<file path="config.mk">
export PLATFORM = asap7
export DESIGN_NAME = impact_op_sequencer
export DESIGN_NICKNAME = d
export VERILOG_FILES = /design/src/rtl/impact_seq_pkg.sv /design/src/rtl/impact_phase_timer.sv /design/src/rtl/impact_op_sequencer.sv
export SDC_FILE = /design/constraint.sdc
export NUM_CORES = 1
export LEC_CHECK = 0
export ABC_AREA = 1
export BUFFER_PORTS_ARGS = -buffer_cell BUFx2_ASAP7_75t_R
export CAP_MARGIN = 15
export CORE_ASPECT_RATIO = 0.6
export CORE_MARGIN = 1
export CORE_UTILIZATION = 40
export CORNER = BC
export DETAILED_ROUTE_END_ITERATION = 10
export SYNTH_ARGS = -nofsm -noshare
export SYNTH_HDL_FRONTEND = slang
export SYNTH_HIERARCHICAL = 1
export SYNTH_MINIMUM_KEEP_SIZE = 0
export SYNTH_SLANG_ARGS = --single-unit
</file>
<file path="constraint.sdc">
# times in ps, capacitances in fF
create_clock -name clk -period 240 [get_ports clk]
set_input_delay 12 -clock clk [delete_from_list [all_inputs] [get_ports clk]]
set_output_delay 12 -clock clk [all_outputs]
set_load 1 [all_outputs]
</file>
<file path="src/rtl/impact_seq_pkg.sv">
// Shared definitions for the IMPACT op sequencer: op encodings, FSM states, phase-timer width.
// Latency: n/a (declarations only).
// Backpressure: n/a.
package impact_seq_pkg;

    localparam logic [1:0] OP_WRITE = 2'b00;
    localparam logic [1:0] OP_READ  = 2'b01;

    // Width of the per-phase down-counter; phase lengths are 1..15 cycles.
    localparam int PHASE_W = 4;

    typedef enum logic [2:0] {
        ST_IDLE  = 3'd0,
        ST_LOAD  = 3'd1,
        ST_PRECH = 3'd2,
        ST_WL    = 3'd3,
        ST_SENSE = 3'd4,
        ST_CAPT  = 3'd5,
        ST_RESP  = 3'd6
    } seq_state_t;

    // Even-parity bit per byte lane: the bit that makes each lane's ones-count even.
    function automatic logic [3:0] byte_parity(input logic [31:0] d);
        logic [3:0] p;
        for (int i = 0; i < 4; i++) begin
            p[i] = ^d[8*i +: 8];
        end
        return p;
    endfunction

endpackage

</file>
<file path="src/rtl/impact_phase_timer.sv">
// Loadable down-counter timing one macro phase; done is high while the count is 0.
// Latency: load takes effect on the next clock edge; counts down one per cycle after that.
// Backpressure: none; the sequencer reloads it on every phase entry.
module impact_phase_timer
    import impact_seq_pkg::*;
(
    input  logic               clk,
    input  logic               rst,
    input  logic               load,
    input  logic [PHASE_W-1:0] load_val,
    output logic               done
);

    logic [PHASE_W-1:0] cnt;

    // Load N-1 on phase entry, then count down and park at zero.
    always_ff @(posedge clk or posedge rst) begin
        if (rst) begin
            cnt <= '0;
        end else if (load) begin
            cnt <= load_val;
        end else if (cnt != '0) begin
            cnt <= cnt - 1'b1;
        end
    end

    assign done = (cnt == '0);

endmodule

</file>
<file path="src/rtl/impact_op_sequencer.sv">
// Turns word/byte read-write commands into timed IMPACT macro control sequences (load, precharge, WL, sense).
// Latency at defaults: word write 21, byte write 6, word read 25, byte read 7, reserved op 2 cycles to rsp_valid.
// Backpressure: cmd_ready only in IDLE; rsp_valid/rsp_data held until rsp_ready, no new command before that.
// Optional: define IMPACT_SEQ_PARITY_EN to add rsp_parity[3:0] (even parity per rsp_data byte).
module impact_op_sequencer
    import impact_seq_pkg::*;
#(
    parameter int PRECHARGE_CYC = 2,
    parameter int WL_CYC        = 2,
    parameter int SENSE_CYC     = 1
)
(
    input  logic        clk,
    input  logic        rst,
    input  logic        cmd_valid,
    output logic        cmd_ready,
    input  logic [1:0]  cmd_op,
    input  logic [1:0]  cmd_proj,
    input  logic        cmd_byte_mode,
    input  logic [1:0]  cmd_byte_sel,
    input  logic        cmd_trunc,
    input  logic [31:0] cmd_data,
    output logic        rsp_valid,
    input  logic        rsp_ready,
    output logic [31:0] rsp_data,
    output logic        rsp_err,
`ifdef IMPACT_SEQ_PARITY_EN
    output logic [3:0]  rsp_parity,
`endif
    output logic        busy,
    output logic [7:0]  Data_In,
    output logic [1:0]  Byte_Select,
    output logic [1:0]  Proj_Select,
    output logic        Data_In_Enable,
    output logic        WriteEnable,
    output logic        ReadEnable,
    output logic        WL_enable,
    output logic        Byte_Mode_Enable,
    output logic        Trunc_Enable,
    output logic        PreCharge,
    input  logic [7:0]  Data_Out
);

    if (PRECHARGE_CYC < 1 || PRECHARGE_CYC > 15 ||
        WL_CYC        < 1 || WL_CYC        > 15 ||
        SENSE_CYC     < 1 || SENSE_CYC     > 15) begin : g_bad_param
        $error("impact_op_sequencer: phase cycle counts must be in 1..15");
    end

    localparam logic [PHASE_W-1:0] PRECH_LD = PHASE_W'(PRECHARGE_CYC - 1);
    localparam logic [PHASE_W-1:0] WL_LD    = PHASE_W'(WL_CYC - 1);
    localparam logic [PHASE_W-1:0] SENSE_LD = PHASE_W'(SENSE_CYC - 1);

    seq_state_t         state, state_d;
    logic [1:0]         idx, idx_d;
    logic [1:0]         op_q, op_d;
    logic [31:0]        data_q, data_src;
    logic [31:0]        rsp_data_d;
    logic               rsp_err_d;
    logic               byte_mode_q;
    logic               accept;
    logic               last_byte;
    logic               in_iter_d;
    logic               tmr_load;
    logic [PHASE_W-1:0] tmr_val;
    logic               tmr_done;

    assign accept    = cmd_valid && cmd_ready;
    // Outputs are registered from next-state values, so at the accept edge
    // the live command fields stand in for the not-yet-captured copies.
    assign op_d      = accept ? cmd_op   : op_q;
    assign data_src  = accept ? cmd_data : data_q;
    assign last_byte = byte_mode_q || (idx == 2'd3);
    assign in_iter_d = !op_d[1] &&
                       (state_d inside {ST_LOAD, ST_PRECH, ST_WL, ST_SENSE, ST_CAPT});

    impact_phase_timer u_timer (
        .clk      (clk),
        .rst      (rst),
        .load     (tmr_load),
        .load_val (tmr_val),
        .done     (tmr_done)
    );

    // Next-state, byte index, phase-timer loads and response accumulation.
    always_comb begin
        state_d    = state;
        idx_d      = idx;
        tmr_load   = 1'b0;
        tmr_val    = '0;
        rsp_data_d = rsp_data;
        rsp_err_d  = rsp_err;
        case (state)
            ST_IDLE: begin
                if (accept) begin
                    idx_d      = cmd_byte_mode ? cmd_byte_sel : 2'd0;
                    rsp_data_d = '0;
                    rsp_err_d  = cmd_op[1];
                    if (cmd_op == OP_WRITE) begin
                        state_d = ST_LOAD;
                    end else if (cmd_op == OP_READ) begin
                        state_d  = ST_PRECH;
                        tmr_load = 1'b1;
                        tmr_val  = PRECH_LD;
                    end else begin
                        // Reserved op: one quiet cycle, then report the error.
                        state_d = ST_CAPT;
                    end
                end
            end
            ST_LOAD: begin
                state_d  = ST_PRECH;
                tmr_load = 1'b1;
                tmr_val  = PRECH_LD;
            end
            ST_PRECH: begin
                if (tmr_done) begin
                    state_d  = ST_WL;
                    tmr_load = 1'b1;
                    tmr_val  = WL_LD;
                end
            end
            ST_WL: begin
                if (tmr_done) begin
                    if (op_q == OP_READ) begin
                        state_d  = ST_SENSE;
                        tmr_load = 1'b1;
                        tmr_val  = SENSE_LD;
                    end else if (last_byte) begin
                        state_d = ST_RESP;
                    end else begin
                        state_d = ST_LOAD;
                        idx_d   = idx + 2'd1;
                    end
                end
            end
            ST_SENSE: begin
                if (tmr_done) begin
                    state_d = ST_CAPT;
                end
            end
            ST_CAPT: begin
                if (op_q == OP_READ) begin
                    rsp_data_d[{idx, 3'b000} +: 8] = Data_Out;
                    if (!last_byte) begin
                        state_d  = ST_PRECH;
                        idx_d    = idx + 2'd1;
                        tmr_load = 1'b1;
                        tmr_val  = PRECH_LD;
                    end else begin
                        state_d = ST_RESP;
                    end
                end else begin
                    state_d = ST_RESP;
                end
            end
            ST_RESP: begin
                if (rsp_ready) begin
                    state_d    = ST_IDLE;
                    rsp_data_d = '0;
                    rsp_err_d  = 1'b0;
                end
            end
            default: begin
                state_d = ST_IDLE;
            end
        endcase
    end

    // FSM state, byte index and the command fields captured at acceptance.
    always_ff @(posedge clk or posedge rst) begin
        if (rst) begin
            state       <= ST_IDLE;
            idx         <= 2'd0;
            op_q        <= OP_WRITE;
            data_q      <= '0;
            byte_mode_q <= 1'b0;
        end else begin
            state <= state_d;
            idx   <= idx_d;
            if (accept) begin
                op_q        <= cmd_op;
                data_q      <= cmd_data;
                byte_mode_q <= cmd_byte_mode;
            end
        end
    end

    // Registered handshake, response and macro-pin outputs decoded from the next state.
    always_ff @(posedge clk or posedge rst) begin
        if (rst) begin
            cmd_ready        <= 1'b1;
            busy             <= 1'b0;
            rsp_valid        <= 1'b0;
            rsp_data         <= '0;
            rsp_err          <= 1'b0;
            Data_In          <= '0;
            Data_In_Enable   <= 1'b0;
            Byte_Select      <= '0;
            PreCharge        <= 1'b0;
            WL_enable        <= 1'b0;
            WriteEnable      <= 1'b0;
            ReadEnable       <= 1'b0;
            Proj_Select      <= '0;
            Byte_Mode_Enable <= 1'b0;
            Trunc_Enable     <= 1'b0;
        end else begin
            cmd_ready      <= (state_d == ST_IDLE);
            busy           <= (state_d != ST_IDLE);
            rsp_valid      <= (state_d == ST_RESP);
            rsp_data       <= rsp_data_d;
            rsp_err        <= rsp_err_d;
            Data_In_Enable <= (state_d == ST_LOAD);
            Data_In        <= (state_d == ST_LOAD) ? data_src[{idx_d, 3'b000} +: 8] : 8'd0;
            Byte_Select    <= in_iter_d ? idx_d : 2'd0;
            PreCharge      <= (state_d == ST_PRECH);
            WL_enable      <= (state_d == ST_WL);
            WriteEnable    <= (state_d == ST_WL) && (op_d == OP_WRITE);
            ReadEnable     <= ((state_d == ST_WL) || (state_d == ST_SENSE)) && (op_d == OP_READ);
            // Operation-wide macro modes: set at acceptance of a real op, dropped back in IDLE.
            if (accept && !cmd_op[1]) begin
                Proj_Select      <= cmd_proj;
                Byte_Mode_Enable <= cmd_byte_mode;
                Trunc_Enable     <= cmd_trunc;
            end else if (state_d == ST_IDLE) begin
                Proj_Select      <= '0;
                Byte_Mode_Enable <= 1'b0;
                Trunc_Enable     <= 1'b0;
            end
        end
    end

`ifdef IMPACT_SEQ_PARITY_EN
    // Per-lane parity tracks rsp_data exactly, so it is valid alongside rsp_valid.
    always_ff @(posedge clk or posedge rst) begin
        if (rst) begin
            rsp_parity <= '0;
        end else begin
            rsp_parity <= byte_parity(rsp_data_d);
        end
    end
`endif

endmodule

</file>
==> key figures, run 1 <==
Clocking
  • CTS sink cnt: 99
  • Num CTS Buffers: 9
  • Clock transition at path regs: 23 ps
  • Root buf cell: BUFx4
  • CTS tree: built
  • CTS max path bufs: 2
  • H-tree levels: 3
  • Worst-skew pair later-pin latency: 51 ps

Floorplanning
  • Die Height: 13.0 um
  • IO Count: 107
  • Starting Density: 41.0%
  • # rows: 40
  • Die area: 266 um^2
  • Die W: 20.4 um
  • Core region area: 198 um^2

Timing
  • Fin. Hold Viols: 0
  • Slew margin rel.: 65.2%
  • Final Max Tran Viols: 0
  • Final count of negative-setup-slack endpoints: 0
  • Post-route setup slack: 7.35 ps
  • Final Cycle Share: 96.9%
  • RSZ-0062 raised after global routing: yes
  • Final min period: 233 ps
  • Slew @ Worst Pin: 111 ps
  • Fmax: 4300 MHz
  • Clock Skew: 4.00 ps
  • Final TNS setup: 0 ps

Placed design
  • DP Worst Slack: 3.39 ps
  • Port Buffers: 106
  • Post-placement cell area: 95.0 um^2
  • GPL Wtd Cong: 0.566
  • Dpl hpwl: 1.35 mm

Global routing
  • Gr usage total: 8.69%
  • Gr ovfl total: 0
  • Vias in the first global route: 5643
  • Largest net degree at the start of global routing: 39
  • Global-route wire length before repair: 2.88 mm

Setup path
  • Critical path type: reg2reg
  • Data required time of the worst path: 277 ps
  • Crit end category: flip-flop
  • Worst endpoint data arrival time: 270 ps
  • R2r startpoint: state[1]$_DFF_PP0_
  • R2R depth: 10
  • Worst Path Max Fanout: 8
  • Reg-to-reg endpoint: u_timer/cnt[2]$_DFFE_PP0P_
  • Internal reg-to-reg setup slack: 7 ps
  • CP Launch Type: flip-flop

Finish
  • Ratio of cells with drive above 1 in the final layout: 37.5%
  • Area Growth Syn to Fin: 30.6%
  • Finished Core Util: 53.6%
  • Nets: 951
  • Number of diodes: 0
  • Fillers: 1073
  • Design area: 106 um^2

Power and ir drop
  • Lkg Pwr: 49.4 nW
  • Pwr Density: 29200 mW/mm^2
  • VDD IR max: 0.00795 V

Worst hold path
  • Worst hold path type: in2reg
  • Hold_sp: Data_Out[0]
  • Hold path depth: 4
  • Worst Hold Path EP: rsp_data[24]$_DFFE_PP0P_

Outcome
  • Run status: finished clean

Synth
  • Largest family of logic cells by synthesized area: compound AO/OA/AOI/OAI gates
  • Yosys warning total: 33
  • Post-synthesis area per instance: 0.141 um^2
  • Simple-gate share of the synthesized area: 16.1%
  • Cell area after synthesis: 81.1 um^2
  • Synth Register Bits: 99
  • Xor and xnor area share after synthesis: 0%
  • Sequential fraction of the synthesis area: 46.3%
  • Compound-Gate Fraction of Synth Area: 24.6%
  • Library cells used by synthesis: 32
  • Synth Instances: 574
  • Post-synthesis adder-cell area fraction: 0%

Run
  • Max-Cap Viols: 0

Detailed routing
  • Drt first pass iters: 4
  • Detailed-route via count: 6162
  • DRC: 0
  • Detailed Route WL: 1.87 mm
  • DRT iter0 DRCs: 126
  • DR WL/cell: 1.90 um
  • Vias per inst: 6.26
  • Post-route ant nets: 0
==> per-stage QoR <==
step	power (mW)	hold slack [ps]	cells
floorplan	2.38	7.26	673
global placement	2.57	23.8	856
detailed placement	2.59	23.8	856
CTS	3.01	0.350	970
global route	3.21	0.195	984
finish	3.09	2.69	984
==> cell usage after synthesis <==
cell type / number / area [um^2]
NAND3x2: 2 / 0.583
NOR2x2: 12 / 1.75
TIEHIx1: 2 / 0.0875
INVx3: 4 / 0.292
NAND2x2: 11 / 1.60
INVx8: 1 / 0.146
INVx4: 1 / 0.0875
BUFx2: 11 / 0.802
AOI22x1: 1 / 0.146
OAI22x1: 33 / 4.81
OA21x2: 36 / 3.67
BUFx6f: 12 / 1.75
NOR3x1: 18 / 2.89
NAND2x1: 24 / 2.10
AND2x2: 3 / 0.262
NAND3x1: 8 / 1.28
OR4x1: 1 / 0.102
OAI21x1: 33 / 3.85
AO21x2: 1 / 0.102
TIELOx1: 1 / 0.0437
NOR2x1: 21 / 1.84
NOR3x2: 1 / 0.292
AOI21x1: 33 / 3.85
OR3x1: 1 / 0.0875
AO22x1: 1 / 0.131
INVx2: 8 / 0.467
AND3x1: 3 / 0.262
AO21x1: 39 / 3.41
DFFASRHQNx1: 99 / 37.5
INVx1: 151 / 6.60
BUFx3: 1 / 0.0875
BUFx10: 1 / 0.204
==> worst max path at each step <==
| stage | from | end | depth (start not counted) |
|---|---|---|---|
| 2_1_floorplan | u_timer/cnt[0]$_DFFE_PP0P_ | Data_In[0]$_DFF_PP0_ | 12 |
| 3_3_place_gp | u_timer/cnt[1]$_DFFE_PP0P_ | Data_In[5]$_DFF_PP0_ | 12 |
| 3_5_place_dp | u_timer/cnt[1]$_DFFE_PP0P_ | Data_In[7]$_DFF_PP0_ | 11 |
| 4_1_cts | u_timer/cnt[0]$_DFFE_PP0P_ | Data_In[3]$_DFF_PP0_ | 11 |
| 5_1_grt | u_timer/cnt[0]$_DFFE_PP0P_ | Data_In[6]$_DFF_PP0_ | 12 |
| 6_report | state[1]$_DFF_PP0_ | u_timer/cnt[2]$_DFFE_PP0P_ | 10 |
==> power by group <==
group	internal [mW]	switching (mW)	leakage [nW]	total, mW
clock	0.141	0.239	1.44	0.380
sequential	0.761	0.0838	10.6	0.845
combinational	0.722	1.14	37.3	1.87
==> final cells by class <==
class | count | area [um^2] | area share [%]
sequential | 99 | 37.5 | 35.4
multi-input combinational | 283 | 33.4 | 31.5
timing repair buffer | 239 | 18.5 | 17.4
inverter | 165 | 7.64 | 7.21
tie | 102 | 4.46 | 4.21
tap | 80 | 2.33 | 2.20
clock buffer | 10 | 1.15 | 1.09
clock inverter | 6 | 1.02 | 0.963
==> worst max-delay path, stage by stage, from the launching register on <==
cell,delay (ps)
DFFASRHQNx1,46
BUFx3,19
NAND2x2,14
NOR2x2,20
NAND2x2,19
INVx1,8
OR4x1,28
AO21x1,24
INVx2,17
NOR2x1,11
AOI21x1,10
==> sequential cells by signal (all words and copies together) (netlist names), 2 cells and up <==
| register | flops |
|---|---|
| Proj_Select | 2 |
| Byte_Select | 2 |
| u_timer/cnt | 4 |
| rsp_data | 32 |
| op_q | 2 |
| state | 3 |
| data_q | 32 |
| idx | 2 |
| Data_In | 8 |
==> timing repair <==
action                     CTS  global route
cloned                       1             2
setup endpoints to repair    6            33
setup buffers                1            11
hold endpoints to repair   109             1
gates resized for setup      0             8
hold buffers                96             1
pin swaps                    1             6
==> cells in the final DEF, fill, tap and decap left out, types with 6 or more instances in the layout <==
| master | netlist | final |
|---|---|---|
| INVx2 | 8 | 9 |
| OAI22x1 | 33 | 33 |
| NAND2x1 | 24 | 23 |
| NAND3x1 | 8 | 8 |
| BUFx2 | 11 | 203 |
| NAND2x2 | 11 | 12 |
| BUFx3 | 1 | 27 |
| OA21x2 | 36 | 36 |
| TIEHIx1 | 2 | 99 |
| BUFx6f | 12 | 9 |
| NOR2x2 | 12 | 12 |
| INVx1 | 151 | 149 |
| NOR3x1 | 18 | 18 |
| BUFx4 | 0 | 9 |
| AO21x1 | 39 | 39 |
| INVx3 | 4 | 6 |
| DFFASRHQNx1 | 99 | 99 |
| OAI21x1 | 33 | 33 |
| NOR2x1 | 21 | 21 |
| AOI21x1 | 33 | 33 |
==> per-layer routing <==
layer	wire (um)	global-route usage, %	up-vias	share of wire, %
M7	0	0	-	0
M5	57	2.14	0	3.1
M3	801	15.0	367	43
M4	192	2.85	68	10
M1	-	-	2326	-
M2	813	23.1	3401	44
M6	0	0	0	0
==> cell families after synthesis <==
logic type | Yosys count
and+or+nand+nor | 105
buffers and inverters | 190
AOI/OAI and AO/OA | 177
DFF | 99
other | 3
(Power assumes the default switching activity.)
==> inputs of run 2 (changes only) <==
Settings changed: CORE_UTILIZATION 40 to 45, PLACE_DENSITY set to 0.7.
==> run 2 against run 1 <==
  * First-iteration DRC count up 9.5%
  * Die area down 9.8%
  * Register-to-register slack about the same
  * Fmax down 0.43%
  * Largest cell class unchanged
==> key figures, run 2 (synthesis results as in run 1) <==
Clocking
  • CTS sink cnt: 99
  • CTS tree: built
  • Clock transition at path regs: 24 ps
  • Root buf cell: BUFx4
  • CTS max path bufs: 2
  • Worst-skew pair later-pin latency: 52 ps
  • H-tree levels: 3
  • Num CTS Buffers: 9

Placed design
  • Post-placement cell area: 94.9 um^2
  • Dpl hpwl: 1.34 mm
  • Port Buffers: 106
  • DP Cell Count: 852
  • GPL Wtd Cong: 0.579

Timing
  • Final TNS setup: 0 ps
  • Clock Skew: 5.36 ps
  • Fin. Hold Viols: 0
  • Final Max Tran Viols: 0
  • Slew margin rel.: 75.0%
  • Fmax: 4280 MHz
  • Final Cycle Share: 97.4%
  • Slew @ Worst Pin: 79.9 ps
  • Final min period: 234 ps
  • Final count of negative-setup-slack endpoints: 0
  • RSZ-0062 raised after global routing: yes

Floorplanning
  • Die Height: 12.4 um
  • IO Count: 107
  • Core region area: 177 um^2
  • Starting Density: 45.8%
  • # rows: 38
  • Die area: 240 um^2
  • Die W: 19.3 um

Worst hold path
  • Worst hold path type: in2reg

Detailed routing
  • M4 WL post-DR: 211 um
  • Top routing layer in use: M5
  • Detailed-route via count: 6156
  • Drt first pass iters: 4
  • DRT iter0 DRCs: 138
  • DRC: 0
  • DRT M2 WL: 728 um
  • DR WL M3: 826 um
  • Vias per inst: 6.36
  • DR WL/cell: 1.88 um
  • Detailed Route WL: 1.82 mm
  • Post-route ant nets: 0

Finish
  • Area Growth Syn to Fin: 29.0%
  • Design area: 105 um^2
  • Nets: 939
  • Commonest non-fill, non-tap cell in the layout: BUFx2
  • Most frequent cells in the layout: BUFx2, INVx1, DFFASRHQNx1, TIEHIx1, AO21x1
  • Largest regs: data_q x32, rsp_data x32, Data_In x8
  • Ratio of cells with drive above 1 in the final layout: 36.3%
  • Finished Core Util: 59.0%
  • Number of diodes: 0
  • Layout Cells excl Fill: 968

Setup path
  • Crit end category: flip-flop
  • Critical path type: reg2reg
  • CP max stage delay: 52 ps
  • Worst endpoint data arrival time: 271 ps
  • Data required time of the worst path: 277 ps
  • Crit-path slowest cell: DFFASRHQNx1
  • Crit path max-delay family: simple AND/OR/NAND/NOR gates
  • Worst Path Max Fanout: 4
  • CP Launch Type: flip-flop
  • Critical-path cell list: NAND2x2 > NOR3x2 > BUFx6f > INVx1 > AO21x2 > INVx1 > NAND2x1 > NOR2x2 > NAND2x2 > OAI21x1 > OAI21x1
  • CP Buf/Inv Count: 3

Power and ir drop
  • Lkg Pwr: 48.0 nW
  • Post-layout total power: 3.04 mW
  • VDD IR max: 0.00730 V
  • Pwr Density: 29100 mW/mm^2

Global routing
  • Largest net degree at the start of global routing: 36
  • Gr usage total: 9.58%
  • Global-route wire length before repair: 2.91 mm
  • Gr ovfl total: 0
  • Vias in the first global route: 5892

Run
  • Max-Cap Viols: 0

Outcome
  • Run status: finished clean
## run 2: worst reg2reg max path, stage by stage, from the launching register on
cell	delay (ps)
DFFASRHQNx1	52
NAND2x2	19
NOR3x2	15
BUFx6f	17
INVx1	10
AO21x2	20
INVx1	11
NAND2x1	14
NOR2x2	14
NAND2x2	17
OAI21x1	19
OAI21x1	14
## run 2: routing by layer
metal / vias up / track usage (%)
M1: 2303 / -
M2: 3394 / 23.9
M3: 395 / 18.0
M4: 64 / 3.39
M5: 0 / 1.86
M6: 0 / 0
M7: - / 0
## run 2: worst paths after layout
kind | start | endpoint | slack [ps] | depth (start not counted)
worst max-delay path | u_timer/cnt[1]$_DFFE_PP0P_ | Byte_Mode_Enable$_DFFE_PP0P_ | 6 | 11
worst max register to register | u_timer/cnt[1]$_DFFE_PP0P_ | Byte_Mode_Enable$_DFFE_PP0P_ | 6 | 11
worst min-delay path | Data_Out[5] | rsp_data[29]$_DFFE_PP0P_ | 0.8 | 4
min in group asynchronous | rst | rsp_data[9]$_DFFE_PP0P_ | 4 | 5
max in group asynchronous | rst | data_q[18]$_DFF_PP0_ | 161 | 6
worst min register to register | rsp_data[8]$_DFFE_PP0P_ | rsp_data[8]$_DFFE_PP0P_ | 38 | 1
## run 2: what timing repair did
item                                   4_1_cts  5_1_grt
gates resized for setup                      0        2
endpoints found under the hold margin       96        0
cloned                                       0        1
hold buffers                                92        0
setup endpoints to repair                   10       31
setup buffers                                1        6
pin swaps                                    1        4
## run 2: stage by stage
stage,hold slack (ps),worst slack [ps]
after floorplan,7.26,-1.75
after global placement,23.7,7.49
after detailed placement,23.7,2.52
after CTS,0.389,1.83
after global routing,0.128,-1.88
final,0.800,6.34
## run 2: report_power, final
group / switching (mW) / internal, mW
logic: 1.12 / 0.705
registers: 0.0876 / 0.761
clock network: 0.236 / 0.131
## run 2: layout make-up
type	instances	area [um^2]
tie cells	102	4.46
repair buffers	227	17.5
inverters	165	7.61
fillers	960	72.7
well taps	76	2.22
clock inverters	6	1.02
multi-input cells	283	33.2
clock buffers	10	1.09
flip-flops and latches	99	37.5
